## src/rtl/cache_ctrl_2way_if.sv

```systemverilog
// Bus between the memory stage / cache ways / banked memory and the 2-way cache controller.
interface cache_ctrl_2way_if #(
  parameter int WPL = 4
);
  localparam int OFFW = $clog2(WPL) + 1;

  // request side and cache/memory status
  logic            rd;
  logic            wr;
  logic [OFFW-1:0] offset;
  logic [1:0]      hit;
  logic [1:0]      valid;
  logic [1:0]      dirty;
  logic            lru;
  logic [3:0]      busy;

  // controller outputs
  logic [1:0]      enable;
  logic            comp;
  logic            write;
  logic            valid_in;
  logic            mem_wr;
  logic            mem_rd;
  logic [OFFW-2:0] word_m;
  logic [OFFW-2:0] word_c;
  logic            lru_we;
  logic            lru_val;
  logic            cache_hit;
  logic            done;
  logic            stall_out;
  logic            err;

  modport slave (
    input  rd, wr, offset, hit, valid, dirty, lru, busy,
    output enable, comp, write, valid_in, mem_wr, mem_rd, word_m, word_c,
           lru_we, lru_val, cache_hit, done, stall_out, err
  );

  modport master (
    output rd, wr, offset, hit, valid, dirty, lru, busy,
    input  enable, comp, write, valid_in, mem_wr, mem_rd, word_m, word_c,
           lru_we, lru_val, cache_hit, done, stall_out, err
  );
endinterface

```

## src/rtl/cache_ctrl_2way.sv

```systemverilog
// Controller FSM for a 2-way set-associative write-back/write-allocate cache:
// compare in IDLE, optional dirty-victim eviction, pipelined line fill, retry.
module cache_ctrl_2way #(
  parameter int WPL     = 4,
  parameter int MEM_LAT = 2
) (
  input logic               clk,
  input logic               rst,
  cache_ctrl_2way_if.slave  bus
);
  localparam int OFFW = $clog2(WPL) + 1;
  localparam int WW   = OFFW - 1;
  localparam int CW   = $clog2(WPL + MEM_LAT + 1);
  localparam logic [CW-1:0] LAST_WORD = CW'(WPL - 1);
  localparam logic [CW-1:0] N_WORDS   = CW'(WPL);
  localparam logic [CW-1:0] LAT       = CW'(MEM_LAT);
  localparam logic [CW-1:0] LAST_FILL = CW'(WPL + MEM_LAT - 1);

  typedef enum logic [2:0] {IDLE, EVICT, EVWAIT, FILL, RETRY} state_t;

  state_t        state_q, state_d;
  logic [CW-1:0] cnt_q, cnt_d;
  logic          victim_q, victim_d;
  logic          err_q, err_d;

  logic [1:0]    hv;
  logic [1:0]    vic_oh;
  logic          victim_sel;
  logic [CW-1:0] wcnt;
  logic          unused_offset_bit;

  assign hv                = bus.hit & bus.valid;
  assign vic_oh            = victim_q ? 2'b10 : 2'b01;
  assign wcnt              = cnt_q - LAT;
  assign unused_offset_bit = bus.offset[0];
  assign bus.err           = err_q;

  // victim choice on a miss: first invalid way (way0 first), otherwise the LRU way
  always_comb begin
    victim_sel = bus.lru;
    if (!bus.valid[0])      victim_sel = 1'b0;
    else if (!bus.valid[1]) victim_sel = 1'b1;
  end

  // state, counter, victim and sticky error registers
  always_ff @(posedge clk) begin
    if (rst) begin
      state_q  <= IDLE;
      cnt_q    <= '0;
      victim_q <= 1'b0;
      err_q    <= 1'b0;
    end else begin
      state_q  <= state_d;
      cnt_q    <= cnt_d;
      victim_q <= victim_d;
      err_q    <= err_d;
    end
  end

  // next-state and output decode
  always_comb begin
    state_d       = state_q;
    cnt_d         = cnt_q;
    victim_d      = victim_q;
    err_d         = err_q;
    bus.enable    = 2'b00;
    bus.comp      = 1'b0;
    bus.write     = 1'b0;
    bus.valid_in  = 1'b0;
    bus.mem_wr    = 1'b0;
    bus.mem_rd    = 1'b0;
    bus.word_m    = '0;
    bus.word_c    = '0;
    bus.lru_we    = 1'b0;
    bus.lru_val   = 1'b0;
    bus.cache_hit = 1'b0;
    bus.done      = 1'b0;
    bus.stall_out = 1'b0;
    case (state_q)
      IDLE: begin
        cnt_d = '0;
        if (bus.rd && bus.wr) begin
          err_d = 1'b1;
        end else if (bus.rd || bus.wr) begin
          bus.enable   = 2'b11;
          bus.comp     = 1'b1;
          bus.write    = bus.wr;
          bus.valid_in = bus.wr;
          bus.word_c   = bus.offset[OFFW-1:1];
          if (hv == 2'b11) err_d = 1'b1;
          if (|hv) begin
            bus.done      = 1'b1;
            bus.cache_hit = 1'b1;
            bus.lru_we    = 1'b1;
            bus.lru_val   = ~hv[1];
          end else begin
            bus.stall_out = 1'b1;
            victim_d      = victim_sel;
            state_d       = (bus.valid[victim_sel] && bus.dirty[victim_sel]) ? EVICT : FILL;
          end
        end
      end
      EVICT: begin
        // a busy bank holds the same word until it can be issued
        bus.stall_out = 1'b1;
        bus.enable    = vic_oh;
        bus.word_c    = cnt_q[WW-1:0];
        bus.word_m    = cnt_q[WW-1:0];
        if (!bus.busy[cnt_q[1:0]]) begin
          bus.mem_wr = 1'b1;
          if (cnt_q == LAST_WORD) begin
            cnt_d   = '0;
            state_d = EVWAIT;
          end else begin
            cnt_d = cnt_q + 1'b1;
          end
        end
      end
      EVWAIT: begin
        bus.stall_out = 1'b1;
        if (bus.busy == 4'b0000) state_d = FILL;
      end
      FILL: begin
        // reads lead cache writes by MEM_LAT cycles; cnt_q is the read index
        bus.stall_out = 1'b1;
        if (cnt_q < N_WORDS) begin
          bus.mem_rd = 1'b1;
          bus.word_m = cnt_q[WW-1:0];
        end
        if (cnt_q >= LAT) begin
          bus.enable   = vic_oh;
          bus.write    = 1'b1;
          bus.valid_in = 1'b1;
          bus.word_c   = wcnt[WW-1:0];
        end
        if (cnt_q == LAST_FILL) begin
          cnt_d   = '0;
          state_d = RETRY;
        end else begin
          cnt_d = cnt_q + 1'b1;
        end
      end
      RETRY: begin
        bus.enable   = vic_oh;
        bus.comp     = 1'b1;
        bus.write    = bus.wr;
        bus.valid_in = 1'b1;
        bus.word_c   = bus.offset[OFFW-1:1];
        bus.done     = 1'b1;
        bus.lru_we   = 1'b1;
        bus.lru_val  = ~victim_q;
        if (!(|hv)) err_d = 1'b1;
        state_d = IDLE;
      end
      default: state_d = IDLE;
    endcase
  end
endmodule

```

## src/flat_wrapper.sv

```systemverilog
// flat-port wrapper written by rule: the top's interface ports become plain ports
module cache_ctrl_2way_flat 
#(
  parameter int WPL     = 4,
  parameter int MEM_LAT = 2
)
  (clk, rst, bus_rd, bus_wr, bus_offset, bus_hit, bus_valid, bus_dirty, bus_lru, bus_busy, bus_enable, bus_comp, bus_write, bus_valid_in, bus_mem_wr, bus_mem_rd, bus_word_m, bus_word_c, bus_lru_we, bus_lru_val, bus_cache_hit, bus_done, bus_stall_out, bus_err);
  cache_ctrl_2way_if #(.WPL(WPL)) bus_i ();
  input logic clk;
  input logic rst;
  input wire logic [$bits(bus_i.rd)-1:0] bus_rd;
  input wire logic [$bits(bus_i.wr)-1:0] bus_wr;
  input wire logic [$bits(bus_i.offset)-1:0] bus_offset;
  input wire logic [$bits(bus_i.hit)-1:0] bus_hit;
  input wire logic [$bits(bus_i.valid)-1:0] bus_valid;
  input wire logic [$bits(bus_i.dirty)-1:0] bus_dirty;
  input wire logic [$bits(bus_i.lru)-1:0] bus_lru;
  input wire logic [$bits(bus_i.busy)-1:0] bus_busy;
  output wire logic [$bits(bus_i.enable)-1:0] bus_enable;
  output wire logic [$bits(bus_i.comp)-1:0] bus_comp;
  output wire logic [$bits(bus_i.write)-1:0] bus_write;
  output wire logic [$bits(bus_i.valid_in)-1:0] bus_valid_in;
  output wire logic [$bits(bus_i.mem_wr)-1:0] bus_mem_wr;
  output wire logic [$bits(bus_i.mem_rd)-1:0] bus_mem_rd;
  output wire logic [$bits(bus_i.word_m)-1:0] bus_word_m;
  output wire logic [$bits(bus_i.word_c)-1:0] bus_word_c;
  output wire logic [$bits(bus_i.lru_we)-1:0] bus_lru_we;
  output wire logic [$bits(bus_i.lru_val)-1:0] bus_lru_val;
  output wire logic [$bits(bus_i.cache_hit)-1:0] bus_cache_hit;
  output wire logic [$bits(bus_i.done)-1:0] bus_done;
  output wire logic [$bits(bus_i.stall_out)-1:0] bus_stall_out;
  output wire logic [$bits(bus_i.err)-1:0] bus_err;
  assign bus_i.rd = bus_rd;
  assign bus_i.wr = bus_wr;
  assign bus_i.offset = bus_offset;
  assign bus_i.hit = bus_hit;
  assign bus_i.valid = bus_valid;
  assign bus_i.dirty = bus_dirty;
  assign bus_i.lru = bus_lru;
  assign bus_i.busy = bus_busy;
  assign bus_enable = bus_i.enable;
  assign bus_comp = bus_i.comp;
  assign bus_write = bus_i.write;
  assign bus_valid_in = bus_i.valid_in;
  assign bus_mem_wr = bus_i.mem_wr;
  assign bus_mem_rd = bus_i.mem_rd;
  assign bus_word_m = bus_i.word_m;
  assign bus_word_c = bus_i.word_c;
  assign bus_lru_we = bus_i.lru_we;
  assign bus_lru_val = bus_i.lru_val;
  assign bus_cache_hit = bus_i.cache_hit;
  assign bus_done = bus_i.done;
  assign bus_stall_out = bus_i.stall_out;
  assign bus_err = bus_i.err;
  cache_ctrl_2way #(.WPL(WPL), .MEM_LAT(MEM_LAT)) u_core (.clk(clk), .rst(rst), .bus(bus_i));
endmodule
```

## config.mk

```make
export PLATFORM = asap7
export DESIGN_NAME = cache_ctrl_2way_flat
export DESIGN_NICKNAME = d
export VERILOG_FILES = /design/src/rtl/cache_ctrl_2way_if.sv /design/src/rtl/cache_ctrl_2way.sv /design/src/flat_wrapper.sv
export SDC_FILE = /design/constraint.sdc
export NUM_CORES = 1
export LEC_CHECK = 0
export BUFFER_PORTS_ARGS = -buffer_cell BUFx2_ASAP7_75t_R
export CORE_MARGIN = 2
export CORE_UTILIZATION = 52
export CORNER = BC
export CTS_BUF_LIST = BUFx2_ASAP7_75t_R
export CTS_CLUSTER_SIZE = 14
export DETAILED_ROUTE_END_ITERATION = 8
export GPL_ROUTABILITY_DRIVEN = 0
export PLACE_DENSITY = 0.84
export SLEW_MARGIN = 20
export SYNTH_ARGS = -nofsm -noshare
export SYNTH_HDL_FRONTEND = slang
export SYNTH_SLANG_ARGS = --single-unit
```

## constraint.sdc

```tcl
# times in ps, capacitances in fF
create_clock -name clk -period 220 [get_ports clk]
set_input_delay 11 -clock clk [delete_from_list [all_inputs] [get_ports clk]]
set_output_delay 11 -clock clk [all_outputs]
set_load 5 [all_outputs]
```

# Word-level counts from Yosys, hierarchy flattened
# Cells that the tools add are included.
# totals
reg_bits	8
input_bits	18
# classes
addsub	2
n_lt_le_gt_ge	4
n_eq_ne	17
n_mux	62
n_bitwise	5
reduce_logical	14
# ops
cell	count
$mux 1	30
$mux 3	10
$mux 2	9
$pmux 3 s4	1
$pmux 1 s2	5
$eq 3x2->1 const B	3
$pmux 3 s3	1
$ne 2x1->1 const B	4
$ne 2x2->1 const B	4
$pmux 2 s4	1
$reduce_and 4->1	2
$reduce_and 7->1	1
$eq 3x3->1 const B	2
$ne 3x1->1 const B	2
$pmux 1 s3	2
$pmux 2 s3	1
$logic_not 4->1	1
$not 1->1	4
$pmux 2 s2	1
$reduce_or 2->1	2
$add 3x1->3 const B	1
$eq 3x1->1 const B	1
$ge 3x2->1 const B	1
$logic_not 3->1	1
13 further kinds	14

# Depth between registers and ports, before layout
# Gate-level depths: netlist (run 1).
# depth
word_depth	10
mapped_depth	6
mapped_depth_nobuf	5

# Worst setup path after synthesis (run 1)
# No wires, ideal clock.
# synth_path
kind	reg2out
startpoint	register u_core.state_q[0]
endpoint	output bus_word_c[1]
arrival_ps	164.4
required_time_ps	209.0
path_slack_ps	44.6
stages_incl_launch_ff	6
n_path_buf	1
cell_sequence	DFFHQNx1 BUFx3 AND3x1 AND2x2 OR2x2 AO32x1
# synth_between
elab_chain_len	2
elab_cells_between_ends	5
cone_classes	eq/ne (3); mux (1); reduce/logical (1)
# synth_lines
element	line	source
start: declaration	cache_ctrl_2way.sv:21	state_t state_q, state_d;
start signal: assignment	cache_ctrl_2way.sv:53	state_q <= state_d;
$eq 3x3->1 (tied with other cells)	cache_ctrl_2way.sv:79	case (state_q)
$pmux 2 s4 *	cache_ctrl_2way.sv:79	
end: declaration	flat_wrapper.sv:26	output wire logic [$bits(bus_i.word_c)-1:0] bus_word_c;
# Every way passes the cells marked *; elsewhere a longest branch is shown, timed or not.

# Worst setup path after layout (run 1)
# Same ends and word-level chain as after synthesis.

==> key figures, run 1 <==
Timing
  – Worst hold slack: 4.20 ps
  – Final period util: 96.5%
  – Final setup viols: 0
  – Fmax: 4.71 GHz
  – Worst-Margin Slew: 58.7 ps
  – RSZ-0062 raised after global routing: false
  – Setup TNS Final: 0 ps
  – Slew HR: 81.7%
  – Clock Skew: 1.56 ps
  – Fin. Hold Viols: 0
  – Final slew viol count: 0
  – Minimum clock period: 212 ps

Die
  – Die span in x: about 9 um
  – Core ar.: 22.1 um^2
  – Ports: 35
  – Die Ht: roughly 8.9 um
  – Initial Util: a little under three fifths
  – Die footprint: around 80 um^2
  – Site row count: 17

Synthesis
  – Synth area leaders: DFFHQNx1 (19%), AO21x1 (7.7%), NAND2x1 (7.0%), AND2x2 (5.6%), AND4x1 (4.9%)
  – Top cell type's share of synthesized area: 18.6%
  – Area leader, netlist: DFFHQNx1
  – Asr flop ratio synth: 0%
  – Yosys cell types: 31
  – Synth Flop Type: DFFHQNx1
  – Mapped Avg Cell Area: around 0.11 um^2
  – Register area share after synthesis: 18.6%
  – Yosys reg bits: 8
  – Synthesized cell area: 12.5 um^2
  – Synth top cells by count: INVx1 (13), AO21x1 (11), NAND2x1 (10)
  – Cell with the most instances after synthesis: INVx1
  – YS warnings: 1
  – Post-synthesis net count: 133
  – Syn Inst Count: 115

Flow run
  – Max cap viols: 0

Place
  – Hpwl dp: roughly 260 um
  – Port Buf Inserts: 33

Clock network
  – Clock Tree Buf Depth: 2
  – Clk Latency, worst-skew pair: 28 ps
  – CTS root buffer: BUFx2
  – CTS tree: done
  – H-tree lvl count: 1
  – Clk pin slew, worst setup/hold paths: 13 ps
  – Setup repair bufs after CTS: 0
  – CTS Sinks: 8
  – CTS buffer count: 3

Drt
  – Number of antenna-violating nets in the routed design: 0
  – First drt pass iteration count: 3
  – WL/cell: ~1.7 um
  – Routed WL: around 320 um
  – Via density: 6.68
  – DR iter-0 viols: 52
  – Routed vias: 1230
  – DRC: 0

Power
  – Leak pwr: 10.1 nW
  – Power per standard cell area: between 30000 and 40000 mW/mm^2
  – Total power: 0.496 mW
  – Worst vdd ir: 8.59 mV

Setup path
  – Reg2Reg Setup Slack: approximately 38 ps
  – Crit path kind: register to output port
  – Crit-path cells: BUFx3, AND3x1, AND2x2, OR2x2, AO32x1, BUFx2
  – RR Startpoint: u_core.cnt_q[0]
  – CP endpoint kind: output port
  – CP Launch Type: register
  – RR Endpoint: u_core.state_q[1]
  – CP max-delay cell: DFFHQNx1
  – Worst R2R Path Depth: 5
  – Crit path launch: u_core.state_q[0]
  – Worst setup path end: bus_word_c[1]
  – Arr. time, crit path: 201 ps
  – Crit path max fanout: 10
  – CP peak stage delay: 40 ps
  – CP Data Required Time: 209 ps

GRT
  – Largest net degree at the start of global routing: 11
  – Vias in the first global route: 1097
  – Global Route Usage Sum: 4.98%
  – Total gr overflow: 0
  – First-pass GRT wire length: a little over 500 um

Min path
  – Hold Path Class: input pin to register
  – Min-delay src: rst

Final layout
  – Number of nets in the layout: 170
  – Antenna cells: 0
  – Fraction of layout cells with a size suffix above 1: approximately 47%
  – Area Growth Syn to Fin: 27.5%
  – Post-layout util: 72.3%

Status
  – Status: completed
## flip-flops by register name, indices dropped and copies added, names as in the netlist
| name | count |
|---|---|
| u_core.bus.err | 1 |
| u_core.victim_q | 1 |
| u_core.cnt_q | 3 |
| u_core.state_q | 3 |
## worst min path at each step
stage | end | slack (ps) | depth (start not counted)
floorplan | u_core.bus.err | 6 | 1
CTS | u_core.bus.err | 4 | 3
global route | u_core.bus.err | 3 | 3
global placement | u_core.bus.err | 24 | 2
detailed placement | u_core.bus.err | 24 | 2
finish | u_core.bus.err | 4 | 3
## area by class of cell
class	count	area [um^2]
multi-input combinational	87	8.91
fill	136	6.11
sequential	8	2.35
inverter	14	0.656
tap	34	0.991
timing repair buffer	38	2.83
clock buffer	3	0.219
## logic make-up (layout without fill, tap and decap cells)
group | Yosys count | count (layout) | synth area share [%]
and+or+nand+nor | 48 | 48 | 35.5
buffers and inverters | 20 | 55 | 10.1
adders and majority gates | 1 | 1 | 1.05
AOI/OAI and AO/OA | 37 | 37 | 33.3
DFF | 8 | 8 | 18.6
xor gates and xnor gates | 1 | 1 | 1.28
## what timing repair did
action                                 in CTS  in global routing
hold buffers                                1                  0
endpoints found under the hold margin       1                  0
setup endpoints to repair                   0                  1
resized for setup                           0                  1
## worst max-delay path: cells and delay by family (launching register included)
family,cells,cell delay (ps)
AOI/OAI and AO/OA,1,18
buffers and inverters,2,42
DFF,1,40
and+or+nand+nor,3,71
## metrics by stage
step	cells	instance area, um^2	worst slack (ps)
4_1_cts	184	15.9	6.18
6_report	184	16.0	7.66
2_1_floorplan	115	12.5	44.6
3_5_place_dp	180	15.6	33.6
3_3_place_gp	180	15.6	36.4
5_1_grt	184	16.0	0.674
## cell usage in the layout (no fill, tap or decap), drive strengths merged
cell type  synthesis  routed
NAND2             10      10
NOR2               7       7
DFFHQN             8       8
AOI21              2       2
MAJ                1       1
AOI221             1       1
AND2               8       8
OA31               1       1
OA21               6       6
AO22               1       1
AOI211             1       1
AND5               1       1
AOI22              1       1
OR5                1       1
INV               14      14
OR2                3       3
AND4               6       6
OA211              5       5
BUF                6      41
NAND3              1       1
AO21              13      13
AND3               5       5
OAI21              3       3
OR3                4       4
OR4                2       2
XOR2               1       1
AO32               3       3
## per-layer routing
metal  wire (um)  vias to the layer above  part of all wire (%)  track usage (%)
M7             0                        -                     0                0
M6             0                        0                     0                0
M5            11                        0                   3.4             1.62
M4            36                       22                    11             2.07
M3           156                       81                    49             9.72
M2           115                      645                    36             10.7
M1             -                      482                     -                -
## where the power goes
part / total, mW / internal [mW] / switching [mW]
clock network: 0.0389 / 0.0183 / 0.0206
registers: 0.0926 / 0.0769 / 0.0157
logic: 0.365 / 0.158 / 0.207
No activity file was read; power rests on OpenSTA's default activity.
==> inputs of run 2 (changes only) <==
--- a/config.mk
+++ b/config.mk
@@ -5,7 +5,7 @@
 export SDC_FILE = /design/constraint.sdc
 export NUM_CORES = 1
 export LEC_CHECK = 0
-export BUFFER_PORTS_ARGS = -buffer_cell BUFx2_ASAP7_75t_R
+export BUFFER_PORTS_ARGS = -buffer_cell BUFx4_ASAP7_75t_R
 export CORE_MARGIN = 2
 export CORE_UTILIZATION = 52
 export CORNER = BC
==> key figures, run 2 (synthesis results as in run 1) <==
Timing
  – Fmax: 4.70 GHz (was 4.71 GHz)
  – Final worst slack: 7.23 ps (was 7.66 ps)
  – Slew HR: 82.0% (was 81.7%)
  – Worst-Margin Slew: 57.5 ps (was 58.7 ps)
  – Final setup viols: 0 (unchanged)
  – Worst hold slack: 5.75 ps (was 4.20 ps)
  – Final slew viol count: 0 (unchanged)
  – Clock Skew: 1.61 ps (was 1.56 ps)
  – RSZ-0062 raised after global routing: false (unchanged)
  – Setup TNS Final: 0 ps (unchanged)
  – Final period util: 96.7% (was 96.5%)
  – Fin. Hold Viols: 0 (unchanged)
  – Minimum clock period: 213 ps (was 212 ps)

Setup path
  – CP Data Required Time: 209 ps (about the same)
  – Crit path max fanout: 7 (was 10)
  – Crit path kind: register to output port (unchanged)
  – CP endpoint kind: output port (unchanged)
  – CP Launch Type: register (unchanged)
  – Arr. time, crit path: 202 ps (was 201 ps)

Die
  – Die footprint: 79.3 um^2 (unchanged)
  – Die span in x: 8.90 um (unchanged)
  – Site row count: 17 (unchanged)
  – Ports: 35 (unchanged)
  – Die Ht: 8.90 um (unchanged)
  – Initial Util: 56.7% (unchanged)
  – Core ar.: 22.1 um^2 (unchanged)

Power
  – P_sw: 0.249 mW (was 0.243 mW)
  – Leak pwr: 11.5 nW (was 10.1 nW)
  – Power per standard cell area: 31700 mW/mm^2 (was 31100 mW/mm^2)
  – Cell Int Power: 0.296 mW (was 0.253 mW)
  – Worst vdd ir: 9.98 mV (was 8.59 mV)
  – Comb pwr share: 75.4% (was 73.5%)
  – Total power: 0.545 mW (was 0.496 mW)
  – Sequential Power Share: 17.5% (was 18.7%)
  – Sw Share: 45.6% (was 49.0%)
  – Clk pwr share: 7.1% (was 7.8%)

GRT
  – First-pass GRT wire length: 522 um (was 511 um)
  – Total gr overflow: 0 (unchanged)
  – Largest net degree at the start of global routing: 11 (unchanged)
  – Vias in the first global route: 1180 (was 1097)
  – Global Route Usage Sum: 5.04% (was 4.98%)

Drt
  – M4 routed WL: 41 um (was 36 um)
  – Number of antenna-violating nets in the routed design: 0 (unchanged)
  – DRC: 0 (unchanged)
  – Routed vias: 1245 (was 1230)
  – M2 wire length: 118 um (was 115 um)
  – M3 Routed Length: 155 um (was 156 um)
  – Routed WL: 327 um (was 320 um)
  – First drt pass iteration count: 4 (was 3)
  – DR iter-0 viols: 3 (was 52)
  – Via density: 6.69 (was 6.68)
  – WL/cell: 1.76 um (was 1.74 um)

Final layout
  – Design area: 17.2 um^2 (was 16.0 um^2)
  – Antenna cells: 0 (unchanged)
  – Fill cells: 130 (was 136)
  – Post-layout util: 78.0% (was 72.3%)
  – Most common cell after layout, fill and taps aside: BUFx4 (was BUFx2)
  – Number of nets in the layout: 172 (was 170)
  – Most frequent cells in the layout: BUFx4 (33), INVx1 (13), AO21x1 (11) (was BUFx2 (37), INVx1 (13), AO21x1 (11))
  – Largest regs: u_core.cnt_q x3, u_core.state_q x3 (unchanged)
  – Fraction of layout cells with a size suffix above 1: 47.4% (was 46.7%)
  – Area Growth Syn to Fin: 37.5% (was 27.5%)
  – Fin cells: 186 (was 184)

Flow run
  – Max cap viols: 0 (unchanged)

Place
  – Placed Area: 16.8 um^2 (was 15.6 um^2)
  – Place WS: 30.7 ps (was 33.6 ps)
  – DP Cell Count: 181 (was 180)
  – Port Buf Inserts: 33 (unchanged)
  – Hpwl dp: 270 um (was 262 um)

Clock network
  – CTS buffer count: 3 (unchanged)
  – Clk pin slew, worst setup/hold paths: 12 ps (was 13 ps)
  – H-tree lvl count: 1 (unchanged)
  – CTS Sinks: 8 (unchanged)
  – CTS tree: done (unchanged)
  – Clock Tree Buf Depth: 2 (unchanged)
  – CTS root buffer: BUFx2 (unchanged)
  – Clk Latency, worst-skew pair: 28 ps (about the same)

Status
  – Status: completed (unchanged)

Min path
  – Hold Path Class: input pin to register (unchanged)
-- run 2: changes by cell type in the layout (fill, tap and decap cells not counted), sizes merged --
cell / previous run / this run
BUF: 41 / 43
-- run 2: cell type report --
type	instances	area, um^2	share of cell area, %
timing repair buffer	40	4.02	23.4
tap	34	0.991	5.76
clock buffer	3	0.219	1.27
multi-input combinational	87	8.97	52.1
sequential	8	2.35	13.6
inverter	14	0.656	3.81
-- run 2: power groups by stage --
stage	combinational (mW)	clock [mW]	sequential, mW
after floorplan	0.308	0	0.0865
final	0.411	0.0384	0.0953
after global placement	0.398	0	0.0960
after CTS	0.403	0.0388	0.0953
after global routing	0.426	0.0404	0.0960
after detailed placement	0.402	0	0.0961
-- run 2: path summary, 6_finish.rpt --
| path | start | endpoint | slack [ps] | cells after the start |
|---|---|---|---|---|
| min | rst | u_core.bus.err | 6 | 3 |
| max | u_core.state_q[0] | bus_word_c[1] | 7 | 6 |
| max reg2reg | u_core.cnt_q[0] | u_core.state_q[0] | 37 | 5 |
| min reg2reg | u_core.bus.err | u_core.bus.err | 37 | 1 |
-- run 2: metal layers --
| metal | part of all wire [%] | vias to the layer above | global-route usage, % |
|---|---|---|---|
| M1 | - | 487 | - |
| M2 | 36 | 635 | 10.4 |
| M3 | 47 | 100 | 10.1 |
| M4 | 13 | 23 | 2.07 |
| M5 | 4.0 | 0 | 1.88 |
| M6 | 0 | 0 | 0 |
| M7 | 0 | - | 0 |
-- run 2: critical path, stage by stage (launching register included) --
cell      delay [ps]
DFFHQNx2          49
BUFx6f            18
AND3x1            27
AND2x4            21
OR2x2             17
AO32x1            18
BUFx4             21
-- run 2: timing repair --
item | in CTS | in global routing
hold buffers | 1 | 0
endpoints found under the setup margin | 1 | 3
resized for setup | 1 | 1
setup buffers | 0 | 1
hold endpoints to repair | 1 | 0
